### config.mk
export PLATFORM = ihp-sg13g2
export DESIGN_NAME = uart_tx
export DESIGN_NICKNAME = d
export VERILOG_FILES = /design/src/rtl/uart_pkg.sv /design/src/rtl/uart_baud_tick.sv /design/src/rtl/uart_tx.sv
export SDC_FILE = /design/constraint.sdc
export NUM_CORES = 1
export LEC_CHECK = 0
export BUFFER_PORTS_ARGS = -buffer_cell sg13g2_buf_4
export CAP_MARGIN = 15
export CORE_ASPECT_RATIO = 1.25
export CORE_UTILIZATION = 65
export CTS_BUF_LIST = sg13g2_buf_4 sg13g2_buf_8
export DETAILED_ROUTE_END_ITERATION = 6
export GPL_TIMING_DRIVEN = 1
export HOLD_SLACK_MARGIN = 0.1
export PLACE_DENSITY = 0.9
export SETUP_SLACK_MARGIN = 0.02
export SLEW_MARGIN = 20
export SYNTH_ARGS = -nofsm -noshare
export SYNTH_HDL_FRONTEND = slang
export SYNTH_SLANG_ARGS = --single-unit
### constraint.sdc
create_clock -name clk -period 3.4 [get_ports clk]
set_clock_uncertainty 0.1 [all_clocks]
set_input_delay 0.51 -clock clk [delete_from_list [all_inputs] [get_ports clk]]
set_output_delay 0.51 -clock clk [all_outputs]
set_load 0.01 [all_outputs]
### src/rtl/uart_pkg.sv
// Shared definitions for the UART transmitter/receiver pair: parity encodings,
// transmit FSM state encoding and the bit-period helper.
package uart_pkg;

  localparam int PARITY_NONE = 0;
  localparam int PARITY_ODD  = 1;
  localparam int PARITY_EVEN = 2;

  localparam logic [2:0] ST_IDLE   = 3'd0;
  localparam logic [2:0] ST_START  = 3'd1;
  localparam logic [2:0] ST_DATA   = 3'd2;
  localparam logic [2:0] ST_PARITY = 3'd3;
  localparam logic [2:0] ST_STOP   = 3'd4;

  // Truncating divide: the line runs slightly fast when the ratio is not integral.
  function automatic int clks_per_bit(input int clk_freq, input int baud_rate);
    return clk_freq / baud_rate;
  endfunction

endpackage

### src/rtl/uart_baud_tick.sv
// Bit-period timer: reloads on i_reload and pulses o_bit_end in the last clk
// cycle of every CLKS_PER_BIT-cycle period while i_en is high.
module uart_baud_tick #(
  parameter int CLKS_PER_BIT = 5208
) (
  input  logic clk,
  input  logic rst,
  input  logic i_reload,
  input  logic i_en,
  output logic o_bit_end
);

  localparam int CW = (CLKS_PER_BIT > 1) ? $clog2(CLKS_PER_BIT) : 1;
  localparam logic [CW-1:0] C_RELOAD = CW'(CLKS_PER_BIT - 1);

  logic [CW-1:0] r_cnt;
  logic          w_zero;

  assign w_zero    = (r_cnt == '0);
  assign o_bit_end = i_en & w_zero & ~i_reload;

  always_ff @(posedge clk or negedge rst) begin
    if (!rst) begin
      r_cnt <= '0;
    end else if (i_reload) begin
      r_cnt <= C_RELOAD;
    end else if (i_en) begin
      if (w_zero) begin
        r_cnt <= C_RELOAD;
      end else begin
        r_cnt <= r_cnt - 1'b1;
      end
    end
  end

endmodule

### src/rtl/uart_tx.sv
// UART transmitter: one word per valid/ready handshake, sent as start, data
// (LSB first), optional parity and stop bits. UART_TX_CTS_EN adds cts_n gating.
module uart_tx
  import uart_pkg::*;
#(
  parameter int BAUD_RATE  = 9600,
  parameter int PARITY_BIT = 2,
  parameter int DATA_LEN   = 8,
  parameter int STOP_BIT   = 1,
  parameter int CLK_FREQ   = 50_000_000
) (
  input  logic                clk,
  input  logic                rst,
  input  logic [DATA_LEN-1:0] in_data,
  input  logic                tx_valid,
  output logic                tx_ready,
  output logic                tx,
  output logic                busy,
`ifdef UART_TX_CTS_EN
  input  logic                cts_n,
`endif
  output logic [2:0]          state
);

  // Handshake: a word is taken on any clk edge where tx_valid and tx_ready are
  // both high; tx_valid is don't-care while tx_ready is low.

  localparam int CPB = clks_per_bit(CLK_FREQ, BAUD_RATE);
  localparam int BW  = $clog2(DATA_LEN + 1);
  localparam logic [BW-1:0] C_DLEN = BW'(DATA_LEN);
  localparam logic [BW-1:0] C_STOP = BW'(STOP_BIT);
  localparam logic [BW-1:0] C_ONE  = BW'(1);

  logic [2:0]          r_state;
  logic [DATA_LEN-1:0] r_shift;
  logic                r_parity;
  logic                r_tx;
  logic [BW-1:0]       r_bit_cnt;

  logic w_idle;
  logic w_accept;
  logic w_bit_end;
  logic w_parity;

  assign w_idle = (r_state == ST_IDLE);

`ifdef UART_TX_CTS_EN
  assign tx_ready = w_idle & ~cts_n;
`else
  assign tx_ready = w_idle;
`endif

  assign w_accept = tx_valid & tx_ready;
  assign busy     = ~w_idle;
  assign tx       = r_tx;
  assign state    = r_state;

  assign w_parity = (PARITY_BIT == PARITY_ODD) ? ~(^in_data) : (^in_data);

  uart_baud_tick #(
    .CLKS_PER_BIT (CPB)
  ) u_baud_tick (
    .clk       (clk),
    .rst       (rst),
    .i_reload  (w_accept),
    .i_en      (~w_idle),
    .o_bit_end (w_bit_end)
  );

  always_ff @(posedge clk or negedge rst) begin
    if (!rst) begin
      r_state   <= ST_IDLE;
      r_shift   <= '0;
      r_parity  <= 1'b0;
      r_tx      <= 1'b1;
      r_bit_cnt <= '0;
    end else begin
      case (r_state)
        ST_IDLE: begin
          r_tx <= 1'b1;
          if (w_accept) begin
            r_shift   <= in_data;
            r_parity  <= w_parity;
            r_tx      <= 1'b0;
            r_bit_cnt <= '0;
            r_state   <= ST_START;
          end
        end
        ST_START: begin
          if (w_bit_end) begin
            r_tx      <= r_shift[0];
            r_shift   <= r_shift >> 1;
            r_bit_cnt <= C_ONE;
            r_state   <= ST_DATA;
          end
        end
        ST_DATA: begin
          if (w_bit_end) begin
            if (r_bit_cnt == C_DLEN) begin
              // r_bit_cnt is reused to count stop-bit periods
              r_bit_cnt <= C_ONE;
              if (PARITY_BIT != PARITY_NONE) begin
                r_tx    <= r_parity;
                r_state <= ST_PARITY;
              end else begin
                r_tx    <= 1'b1;
                r_state <= ST_STOP;
              end
            end else begin
              r_tx      <= r_shift[0];
              r_shift   <= r_shift >> 1;
              r_bit_cnt <= r_bit_cnt + 1'b1;
            end
          end
        end
        ST_PARITY: begin
          if (w_bit_end) begin
            r_tx      <= 1'b1;
            r_bit_cnt <= C_ONE;
            r_state   <= ST_STOP;
          end
        end
        ST_STOP: begin
          r_tx <= 1'b1;
          if (w_bit_end) begin
            if (r_bit_cnt == C_STOP) begin
              r_bit_cnt <= '0;
              r_state   <= ST_IDLE;
            end else begin
              r_bit_cnt <= r_bit_cnt + 1'b1;
            end
          end
        end
        default: begin
          r_tx      <= 1'b1;
          r_bit_cnt <= '0;
          r_state   <= ST_IDLE;
        end
      endcase
    end
  end

endmodule
==> results by group, run 1 <==
Run status
  • Result of the run: completed

Hold path
  • Min-delay src: u_baud_tick.r_cnt[11]
  • Min-Delay Path Class: reg -> reg
  • Depth of the worst hold-timing path: 2

Yosys
  • Basic-gate share of the synthesized area counting and, or, nand and nor cells: 0.223
  • Combinational family with the most area after synthesis: simple AND/OR/NAND/NOR gates
  • Compound-Gate Fraction of Synth Area: 0.197
  • Average size of a mapped cell: 15.5 um2
  • Instance count of the mapped netlist: about 200
  • Multiplexer area fraction after synthesis: 0.00574
  • Number of flip-flops and latches in the synthesized netlist: 30
  • Total nets after synthesis: approximately 220
  • Area of the mapped netlist: 3160 um2
  • Distinct cell type count of the synthesized netlist: 31
  • Fraction of synthesized cell area in xor and xnor cells: 0.0459
  • Synth warnings: 1
  • Sequential fraction of the synthesis area: 0.465

Route
  • Remaining antenna violation count after routing: 0
  • Highest signal layer in the routed design: Metal4
  • Remaining routing DRC violations: 0
  • Mean routed wirelength per cell: 22.0 um
  • Metal2 routed wirelength after detailed routing: 2930 um
  • Routed wl Metal4: approximately 260 um
  • Vias post-DR: between 1500 and 2000
  • DRC marker count from the first detailed-route iteration: 108
  • Drt first pass iters: 4
  • Routed length on Metal3: 2040 um
  • Post-detailed-route via-to-cell ratio: 6.53
  • Total wire length after detailed routing: 5230 um

Power
  • Power per cell area: 183 nW/um2
  • Proportion of power drawn by flip-flops and latches: 0.697
  • Share of power burned in combinational logic: 0.033
  • Leakage Power: 94.9 nW
  • P_int: 0.561 mW
  • Peak ir drop on the vdd network: around 1.3 mV
  • Part of the total power dissipated in the clock network: 0.270
  • Net load switching power: ~0.087 mW
  • Overall Power: between 0.6 and 0.7 mW
  • Switch share: 0.135

GRT
  • Number of global-route vias before repair: 1511
  • Largest net degree at the start of global routing: 9
  • Number of antenna violations at the first check in global routing: 0
  • Global route overflow: 0
  • Tot GR Track Use: 0.0747
  • First-pass GRT wire length: between 9000 and 10000 um

Timing
  • Post-route worst hold slack: 0.195 ns
  • Number of max-fanout violations in the final report: 0
  • Final period demand of the worst path: roughly 1.7 ns
  • Setup TNS: 0 ns
  • Count of final hold-check violations: 0
  • Achievable frequency: around 590 MHz
  • RSZ-0062 raised after global routing: no
  • Final-report setup violation count: 0
  • Worst slew margin relative to its limit: 0.839
  • Max-slew violation count: 0
  • Final critical-path share of the clock period: 0.496
  • Slew @ Worst Pin: 0.403 ns
  • Final WS setup: roughly 1.7 ns

Die
  • Initial Util: 0.675
  • Horizontal die dimension: 97.4 um
  • Well-tap cell count: 0
  • Number of placement rows: 20
  • Die area: 11000 um2
  • Y dimension of the die: 113 um
  • Core region area: 4680 um2
  • Top-Level Pins: 17

Worst setup path
  • Required time of the critical path: 3.38 ns
  • Nature of the critical path endpoint: register
  • Reg2Reg Depth: 7
  • Crit-path max FO: 7
  • Worst Path Class, Setup: reg -> reg
  • Worst setup path startpoint: u_baud_tick.r_cnt[4]
  • Kind of start point of the critical path: register
  • Worst reg2reg startpoint: u_baud_tick.r_cnt[4]
  • CP arrival: 1.66 ns

Final layout
  • Antenna Cells: 0
  • Area Growth Syn to Fin: 12.0%
  • Most frequent standard cell in the layout excluding fill and tap cells: o21ai_1
  • Final #Nets: 249
  • Most frequent cells in the layout: o21ai_1, dfrbpq_1, buf_4
  • Fraction of layout instances using a drive strength above 1: 0.122

Clock network
  • Clock tree root driver cell: buf_4
  • H-Tree Depth: 3
  • Clk buf depth: 2
  • Number of buffers inserted for hold repair after clock tree synthesis: 0
  • Inserted Clock Buffers: 9
  • TritonCTS Sinks: 30
  • CTS tree: done
  • Later-pin clock latency in the skew report: 0.21 ns
  • Buffer count from post-CTS setup fixing: 0
  • Clock input transition at the sequential cells of the worst setup and hold paths: 0.03 ns
  • Total of cells resized after clock tree synthesis: 0

Flow run
  • Max-cap violations: 0

Placement
  • Final HPWL from detailed placement: ~4200 um
  • Pre-CTS setup slack: roughly 1.7 ns
  • Routability congestion estimate: roughly 0.51
  • Count of port buffers added during placement: 16
==> cell usage after synthesis (all sizes together) <==
cell type / n / area, um2
or4: 3 / 43.5
or3: 2 / 25.4
or2: 5 / 45.4
and3: 1 / 12.7
and2: 3 / 27.2
dfrbpq: 30 / 1470
xnor2: 9 / 131
nand4: 3 / 32.7
a21oi: 11 / 99.8
nand2b: 5 / 45.4
o21ai: 36 / 327
nor3: 8 / 72.6
nor2: 12 / 87.1
mux2: 1 / 18.1
a221oi: 3 / 43.5
nand2: 13 / 98.0
buf: 9 / 111
inv: 16 / 88.9
nand3: 11 / 99.8
nand3b: 2 / 25.4
a21o: 6 / 76.2
xor2: 1 / 14.5
a22oi: 7 / 75.9
nor2b: 4 / 36.3
nor4: 3 / 54.4
==> routing by layer <==
metal / vias up / global-route usage
Metal1: 810 / -
Metal2: 693 / 0.217
Metal3: 50 / 0.0986
Metal4: 0 / 0
Metal5: - / 0
==> critical path, cell delays in order (launching register included) <==
cell and delay (ns):
dfrbpq_1 0.23, or4_1 0.28, nor4_2 0.27, buf_1 0.19, buf_1 0.18, nand2_2 0.09
xnor2_1 0.13, nor2_1 0.09
==> power groups by stage <==
| stage | combinational, mW | sequential [mW] | clock (mW) |
|---|---|---|---|
| 2_1_floorplan | 0.00715 | 0.456 | 0 |
| 3_3_place_gp | 0.0205 | 0.456 | 0 |
| 3_5_place_dp | 0.0213 | 0.456 | 0 |
| 4_1_cts | 0.0213 | 0.452 | 0.180 |
| 5_1_grt | 0.0228 | 0.451 | 0.196 |
| 6_report | 0.0211 | 0.452 | 0.175 |
==> sequential cells by signal, indices dropped and copies added, names as in the netlist <==
register / count
state: 3
r_parity: 1
u_baud_tick.r_cnt: 13
r_bit_cnt: 4
r_shift: 8
tx: 1
==> path summary, 6_finish.rpt <==
path	slack, ns	end
setup / recovery	1.72	state[1]
max in group asynchronous	2.12	u_baud_tick.r_cnt[5]
setup reg to reg	1.72	state[1]
hold / removal	0.19	u_baud_tick.r_cnt[11]
min in group asynchronous	0.40	r_shift[3]
hold reg to reg	0.19	u_baud_tick.r_cnt[11]
==> logic make-up (layout without fill, tap and decap cells) <==
family,Yosys count,after routing
compound gates,63,63
xor+xnor,10,10
buf+inv,25,59
flops,30,30
mux,1,1
simple gates,75,75
==> through the flow <==
stage | util | instance area [um2] | instances
4_1_cts | 0.756 | 3540 | 238
2_1_floorplan | - | 3160 | 204
3_5_place_dp | 0.726 | 3400 | 227
6_report | 0.756 | 3540 | 238
5_1_grt | 0.756 | 3540 | 238
3_3_place_gp | 0.726 | 3400 | 227
==> final cells by class <==
type	instances	area [um2]
Multi-Input combinational cell	149	1490
Sequential cell	30	1470
Fill cell	198	1140
Timing Repair Buffer	32	348
Clock buffer	9	131
Inverter	16	88.9
Clock inverter	2	10.9
Note: power is estimated with default switching activity, not from simulation.
==> inputs of run 2 (changes only) <==
--- a/config.mk
+++ b/config.mk
@@ -5,15 +5,16 @@
 export SDC_FILE = /design/constraint.sdc
 export NUM_CORES = 1
 export LEC_CHECK = 0
+export ABC_AREA = 1
 export BUFFER_PORTS_ARGS = -buffer_cell sg13g2_buf_4
 export CAP_MARGIN = 15
 export CORE_ASPECT_RATIO = 1.25
-export CORE_UTILIZATION = 65
+export CORE_UTILIZATION = 54
 export CTS_BUF_LIST = sg13g2_buf_4 sg13g2_buf_8
 export DETAILED_ROUTE_END_ITERATION = 6
 export GPL_TIMING_DRIVEN = 1
 export HOLD_SLACK_MARGIN = 0.1
-export PLACE_DENSITY = 0.9
+export PLACE_DENSITY = 0.81
 export SETUP_SLACK_MARGIN = 0.02
 export SLEW_MARGIN = 20
 export SYNTH_ARGS = -nofsm -noshare
==> constraint.sdc (replaced) <==
create_clock -name clk -period 1.35 [get_ports clk]
set_clock_uncertainty 0.1 [all_clocks]
set_input_delay 0.2025 -clock clk [delete_from_list [all_inputs] [get_ports clk]]
set_output_delay 0.2025 -clock clk [all_outputs]
set_load 0.01 [all_outputs]
==> run 2 against run 1 <==
Fmax rose by 34%. Global-route usage is 1.3 points lower. Sequential share of layout area down 1.3 points. Core utilization fell by 6.4 points. Die area up 11%. Synthesized cell count increased by 1.5%. Register-to-register slack got worse by 1.6 ns.
==> results by group, run 2 <==
Worst setup path
  • Cell family with most CP delay: simple AND/OR/NAND/NOR gates
  • Kind of start point of the critical path: register
  • Nature of the critical path endpoint: register
  • Required time of the critical path: 1.35 ns (-2.03 ns)
  • Reg2Reg Depth: 9 (+2)
  • Critical Path, Cell by Cell: nor2_2 -> nand2_2 -> nor3_2 -> nand4_1 -> nand2_2 -> buf_8 -> nand2_2 -> nand2_1 -> nand2_1
  • Worst stage delay on the critical path: 0.19 ns (-0.09 ns)
  • Slack of the worst reg-to-reg path: 0.09 ns (-1.62 ns)
  • Buf+Inv Stages, Crit Path: 1 (-1)
  • Worst Path Class, Setup: reg -> reg
  • Worst reg2reg startpoint: u_baud_tick.r_cnt[0]
  • CP arrival: 1.25 ns (-0.41 ns)
  • Crit-path max FO: 8 (+1)
  • Crit Reg-Reg Endpoint: r_shift[4]
  • Cell repeated most along the worst path: nand2_2
  • Crit-path slowest cell: dfrbpq_2

Yosys
  • Sequential fraction of the synthesis area: 0.482 (+0.0171)
  • Distinct cell type count of the synthesized netlist: 22 (-29%)
  • Area of the mapped netlist: 3050 um2 (-3.6%)
  • Number of flip-flops and latches in the synthesized netlist: 30 (unchanged)
  • Commonest cells post-synth: nand2_1, dfrbpq_1, inv_1
  • Main area contributors after synthesis: dfrbpq_1, nand2_1, nand3_1, o21ai_1, nor2_1
  • Most used flip-flop cell after synthesis: dfrbpq_1
  • Top cell type by total area after synthesis: dfrbpq_1
  • Post-synth top area share: 0.482 (+0.0171)
  • Instance count of the mapped netlist: 207 (+1.5%)
  • Total nets after synthesis: 218 (+1.4%)
  • Most frequently used cell type in the post-synthesis netlist: nand2_1
  • Average size of a mapped cell: 14.7 um2 (-5.0%)
  • Synth warnings: 1 (unchanged)

Final layout
  • Most frequent standard cell in the layout excluding fill and tap cells: nand2_1
  • Fraction of layout instances using a drive strength above 1: 0.219 (+0.0969)
  • Top reg by flops: u_baud_tick.r_cnt
  • Area Growth Syn to Fin: 20.3%
  • Post-layout instance count excluding filler cells: 256 (+7.6%)
  • Most frequent cells in the layout: nand2_1, dfrbpq_1, buf_4
  • Fill cell total of the finished layout: 256 (+29%)
  • Cell area after layout: 3670 um2 (+3.6%)
  • Final #Nets: 267 (+7.2%)
  • Antenna Cells: 0 (unchanged)
  • Largest registers ranked by flip-flop count: u_baud_tick.r_cnt: 13 flops, r_shift: 8 flops, r_bit_cnt: 4 flops
  • Flip-flop count of the largest register, all copies and words added: 13 (unchanged)

Route
  • Routed length on Metal3: 2050 um (+0.49%)
  • Highest signal layer in the routed design: Metal5
  • Post-detailed-route via-to-cell ratio: 5.74 (-12%)
  • Remaining routing DRC violations: 0 (unchanged)
  • Mean routed wirelength per cell: 19.7 um (-10%)
  • Remaining antenna violation count after routing: 0 (unchanged)
  • Vias post-DR: 1470 (-5.3%)
  • DRC marker count from the first detailed-route iteration: 65 (-40%)
  • Drt first pass iters: 4 (unchanged)
  • Metal2 routed wirelength after detailed routing: 2900 um (-1.0%)
  • Total wire length after detailed routing: 5040 um (-3.7%)
  • Routed wl Metal4: 64 um (-75%)

Die
  • Initial Util: 0.576 (-0.0997)
  • Number of placement rows: 21 (+5.0%)
  • Top-Level Pins: 17 (unchanged)
  • Die area: 12200 um2 (+11%)
  • Horizontal die dimension: 102 um (+5.0%)
  • Y dimension of the die: 119 um (+5.3%)
  • Core region area: 5300 um2 (+13%)
  • Well-tap cell count: 0 (unchanged)

Timing
  • Worst slew margin relative to its limit: 0.913 (+0.0734)
  • Final period demand of the worst path: 1.26 ns (-0.429 ns)
  • Slew @ Worst Pin: 0.219 ns (-0.184 ns)
  • Achievable frequency: 796 MHz (+34%)
  • Final-report setup violation count: 0 (unchanged)
  • RSZ-0062 raised after global routing: yes
  • Count of final hold-check violations: 0 (unchanged)
  • Number of max-fanout violations in the final report: 0 (unchanged)
  • Final critical-path share of the clock period: 0.930 (+0.435)
  • Final WS setup: 0.0942 ns (-1.62 ns)
  • Max-slew violation count: 0 (unchanged)

Clock network
  • Clk buf depth: 2 (unchanged)
  • Clock input transition at the sequential cells of the worst setup and hold paths: 0.04 ns (about the same)
  • CTS tree: done
  • Later-pin clock latency in the skew report: 0.21 ns (about the same)
  • Clock tree root driver cell: buf_4
  • H-Tree Depth: 3 (unchanged)
  • Inserted Clock Buffers: 9 (unchanged)
  • TritonCTS Sinks: 30 (unchanged)

Hold path
  • Min-Delay Path Class: in -> reg
  • Hold Crit Endpoint: r_shift[6]
  • Depth of the worst hold-timing path: 4 (+2)
  • Min-delay src: in_data[6]

Power
  • Peak ir drop on the vdd network: 26.0 mV (+2000%)
  • Power per cell area: 1060 nW/um2 (+480%)
  • Overall Power: 3.87 mW (+500%)
  • Leakage Power: 124 nW (+31%)

GRT
  • Tot GR Track Use: 0.0616 (-0.0131)
  • Global route overflow: 0 (unchanged)
  • First-pass GRT wire length: 8230 um (-8.6%)
  • Number of global-route vias before repair: 1472 (-2.6%)
  • Number of antenna violations at the first check in global routing: 0 (unchanged)
  • Largest net degree at the start of global routing: 9 (unchanged)

Run status
  • Result of the run: completed

Flow run
  • Max-cap violations: 0 (unchanged)

Placement
  • Count of port buffers added during placement: 16 (unchanged)
  • Routability congestion estimate: 0.472 (-8.2%)
  • Final HPWL from detailed placement: 3660 um (-14%)
  • Post-Place Cell Area: 3340 um2 (-1.6%)
  • Cell count after placement: 231 (+1.8%)
  • Pre-CTS setup slack: 0.0505 ns (-1.69 ns)
-- run 2: cell types whose count changed after synthesis, sizes merged, moves of 6 or more --
cell,previous run,this run
nand2,13,53
o21ai,36,16
mux2,1,7
a22oi,7,0
buf,9,1
inv,16,25
nor2,12,22
-- run 2: where the power goes --
group	internal [mW]	switching [mW]	total (mW)
Combinational	0.726	0.894	1.62
Sequential	1.65	0.147	1.80
Clock	0.247	0.203	0.451
-- run 2: cell families (layout without fill, tap and decap cells) --
kind of cell    Yosys count  count (layout)  share of synthesized area
compound gates           27              27                     0.0833
xor+xnor                 11              11                     0.0524
buf+inv                  26              75                     0.0500
flops                    30              30                      0.482
mux                       7               7                     0.0417
simple gates            106             106                      0.290
-- run 2: layout make-up --
type / instances / area, um2 / area share
clock buffers: 9 / 131 / 0.0356
clock inverters: 2 / 10.9 / 0.00297
inverters: 25 / 145 / 0.0396
multi-input cells: 151 / 1460 / 0.398
flip-flops and latches: 30 / 1480 / 0.402
repair buffers: 39 / 445 / 0.121
-- run 2: tightest hold or removal path, cell delays in order --
cell,delay (ns)
buf_4,0.06
mux2_1,0.11
nand3_1,0.04
nand2_1,0.04
-- run 2: how the worst max path moves through the flow --
stage / from / endpoint / slack, ns / depth (start not counted)
finish: u_baud_tick.r_cnt[0] / r_shift[4] / 0.09 / 9
global route: u_baud_tick.r_cnt[0] / r_shift[4] / -0.004 / 9
CTS: u_baud_tick.r_cnt[0] / r_shift[0] / 0.03 / 8
detailed placement: u_baud_tick.r_cnt[0] / r_bit_cnt[2] / 0.05 / 7
global placement: u_baud_tick.r_cnt[0] / r_bit_cnt[2] / 0.07 / 7
floorplan: state[0] / r_shift[0] / 0.20 / 9
-- run 2: through the flow --
step           TNS (ns)  hold slack (ns)  utilization
3_3_place_gp          0            0.180        0.631
4_1_cts               0            0.165        0.664
6_report              0            0.178        0.692
3_5_place_dp          0            0.182        0.631
2_1_floorplan         0            0.165            -
5_1_grt        -0.00762            0.172        0.692
-- run 2: routing by layer --
| layer | up-vias | track usage |
|---|---|---|
| Metal5 | - | 0 |
| Metal4 | 2 | 0 |
| Metal3 | 14 | 0.0893 |
| Metal2 | 660 | 0.169 |
| Metal1 | 794 | - |
-- run 2: repair_timing --
action,CTS,global route
hold buffers,2,0
endpoints found under the hold margin,3,0
setup buffers,0,12
resized for setup,0,12
setup endpoints to repair,0,21
==> inputs of run 3 (changes only) <==
==> constraint.sdc (replaced) <==
create_clock -name clk -period 1.1 [get_ports clk]
set_clock_uncertainty 0.1 [all_clocks]
set_input_delay 0.165 -clock clk [delete_from_list [all_inputs] [get_ports clk]]
set_output_delay 0.165 -clock clk [all_outputs]
set_load 0.01 [all_outputs]
==> run 3 against run 2 <==
Die area stayed put. Core utilization is 11 points higher. Non-clock buffer count is 49 higher. Total power is 44% higher. Register-to-register slack worse by 0.24 ns. Cell area is 16% higher. Worst hold slack worse by 0.061 ns. Critical path depth stayed put. The run now ends with setup timing unresolved. Combinational power is 70% higher. Fmax is 0.87% higher. Via count is 18% higher.
==> results by group, run 3 (synthesis results as in run 2) <==
Final layout
  • Most frequent cells in the layout: buf_1, inv_1, nand2_1
  • Post-layout instance count excluding filler cells: 310 (+21%)
  • Area Growth Syn to Fin: 40.0%
  • Sequential cell area: 1480 um2 (+0.61%)
  • Largest registers ranked by flip-flop count: u_baud_tick.r_cnt: 13 flops, r_shift: 8 flops, r_bit_cnt: 4 flops
  • Top reg by flops: u_baud_tick.r_cnt
  • Most frequent standard cell in the layout excluding fill and tap cells: buf_1
  • Fill cell total of the finished layout: 208 (-19%)
  • Final #Nets: 316 (+18%)
  • Antenna Cells: 0 (unchanged)
  • Flip-flop count of the largest register, all copies and words added: 13 (unchanged)
  • Area of combinational cells with multiple inputs: 1570 um2 (+7.2%)
  • Fraction of layout instances using a drive strength above 1: 0.332 (+0.114)

GRT
  • Tot GR Track Use: 0.0727 (+0.0111)
  • Number of global-route vias before repair: 1626 (+10%)
  • Largest net degree at the start of global routing: 9 (unchanged)
  • Number of antenna violations at the first check in global routing: 0 (unchanged)
  • Global route overflow: 0 (unchanged)
  • First-pass GRT wire length: 9520 um (+16%)

Worst setup path
  • Reg2Reg Depth: 9 (unchanged)
  • Worst stage delay on the critical path: 0.19 ns (about the same)
  • Slack of the worst reg-to-reg path: -0.15 ns (-0.24 ns)
  • Worst Path Class, Setup: reg -> reg
  • Worst reg2reg startpoint: u_baud_tick.r_cnt[4]
  • Nature of the critical path endpoint: register
  • Crit-path max FO: 8 (unchanged)
  • Cell repeated most along the worst path: nand2_2
  • Worst setup path startpoint: u_baud_tick.r_cnt[4]
  • Crit Reg-Reg Endpoint: r_shift[6]
  • Critical Path End: r_shift[6]
  • CP arrival: 1.25 ns (about the same)
  • Kind of start point of the critical path: register
  • Critical Path, Cell by Cell: nor2_2 -> nand2_2 -> nor3_2 -> nand4_1 -> buf_2 -> nand2_2 -> nand2_2 -> nand2_1 -> nand2_1
  • Crit-path slowest cell: dfrbpq_2
  • Required time of the critical path: 1.11 ns (-0.24 ns)

Die
  • Y dimension of the die: 119 um (unchanged)
  • Core region area: 5300 um2 (unchanged)
  • Initial Util: 0.576 (unchanged)
  • Die area: 12200 um2 (unchanged)
  • Horizontal die dimension: 102 um (unchanged)
  • Top-Level Pins: 17 (unchanged)
  • Number of placement rows: 21 (unchanged)
  • Well-tap cell count: 0 (unchanged)

Route
  • Drt first pass iters: 4 (unchanged)
  • Mean routed wirelength per cell: 20.8 um (+5.9%)
  • DRC marker count from the first detailed-route iteration: 126 (+94%)
  • Post-detailed-route via-to-cell ratio: 5.59 (-2.6%)
  • Remaining antenna violation count after routing: 0 (unchanged)
  • Vias post-DR: 1734 (+18%)
  • Remaining routing DRC violations: 0 (unchanged)
  • Total wire length after detailed routing: 6460 um (+28%)

Clock network
  • Later-pin clock latency in the skew report: 0.22 ns (about the same)
  • H-Tree Depth: 3 (unchanged)
  • TritonCTS Sinks: 30 (unchanged)
  • Clock tree root driver cell: buf_4
  • Inserted Clock Buffers: 9 (unchanged)
  • Clock input transition at the sequential cells of the worst setup and hold paths: 0.04 ns (about the same)
  • Clk buf depth: 2 (unchanged)
  • CTS tree: done

Placement
  • Final HPWL from detailed placement: 4200 um (+15%)
  • Routability congestion estimate: 0.469 (-0.59%)
  • Count of port buffers added during placement: 16 (unchanged)
  • Cell count after placement: 272 (+18%)
  • Pre-CTS setup slack: -0.0800 ns (-0.130 ns)

Run status
  • Violations in the final reports: setup timing
  • Result of the run: finished with violations

Timing
  • RSZ-0062 raised after global routing: yes
  • Achievable frequency: 803 MHz (+0.87%)
  • Worst slew margin relative to its limit: 0.900 (-0.0127)
  • Max-slew violation count: 0 (unchanged)
  • Setup TNS: -2.38 ns (-2.38 ns)
  • Slew @ Worst Pin: 0.250 ns (+0.0318 ns)
  • Count of final hold-check violations: 0 (unchanged)
  • Post-route worst hold slack: 0.117 ns (-0.0608 ns)
  • Final WS setup: -0.145 ns (-0.239 ns)
  • Number of max-fanout violations in the final report: 0 (unchanged)
  • Final period demand of the worst path: 1.25 ns (-0.0108 ns)
  • Final-report setup violation count: 24 (+24)
  • Final critical-path share of the clock period: 1.13 (+0.202)

Hold path
  • Min-Delay Path Class: in -> reg

Power
  • Overall Power: 5.57 mW (+44%)
  • Peak ir drop on the vdd network: 25.1 mV (-3.2%)
  • Leakage Power: 99.2 nW (-20%)
  • Power per cell area: 1300 nW/um2 (+24%)

Flow run
  • Max-cap violations: 0 (unchanged)
run 3: cell count changes in the layout (fill, tap and decap cells not counted), sizes merged:
cell  change
inv       +5
buf      +49
run 3: layout make-up:
type	count	share of cell area
clock buffer	9	0.0306
clock inverter	7	0.00893
inverter	25	0.0353
multi-input combinational	151	0.367
sequential	30	0.348
timing repair buffer	88	0.210
run 3: per-layer routing:
layer	wire length (um)	vias up	GRT usage
Metal1	-	902	-
Metal2	3860	783	0.211
Metal3	2420	49	0.0976
Metal4	186	0	0
Metal5	0	-	0
run 3: power breakdown:
| group | internal, mW | total [mW] | switching [mW] |
|---|---|---|---|
| registers | 2.04 | 2.20 | 0.166 |
| logic | 1.33 | 2.75 | 1.43 |
| clock network | 0.318 | 0.610 | 0.292 |
run 3: worst min-delay path by stage:
stage | end | startpoint | depth (start not counted)
floorplan | r_bit_cnt[0] | rst | 0
global route | u_baud_tick.r_cnt[0] | tx_valid | 4
detailed placement | r_shift[2] | r_shift[2] | 2
global placement | r_shift[2] | r_shift[2] | 2
finish | u_baud_tick.r_cnt[0] | tx_valid | 4
CTS | u_baud_tick.r_cnt[0] | tx_valid | 4
run 3: what timing repair did:
action,CTS,global route
hold buffers,2,0
endpoints found under the hold margin,5,0
resized for setup,30,29
endpoints found under the setup margin,27,31
setup buffers,13,11
pin swaps,14,10
run 3: critical path, delay by kind of cell (launching register included):
kind / cells / cell delay, ns
buffers and inverters: 1 / 0.12
and+or+nand+nor: 8 / 0.72
DFF: 1 / 0.19
run 3: per-stage QoR:
stage	utilization	instance area, um2
2_1_floorplan	-	3060
3_3_place_gp	0.697	3690
3_5_place_dp	0.697	3690
4_1_cts	0.777	4120
5_1_grt	0.806	4270
6_report	0.806	4270
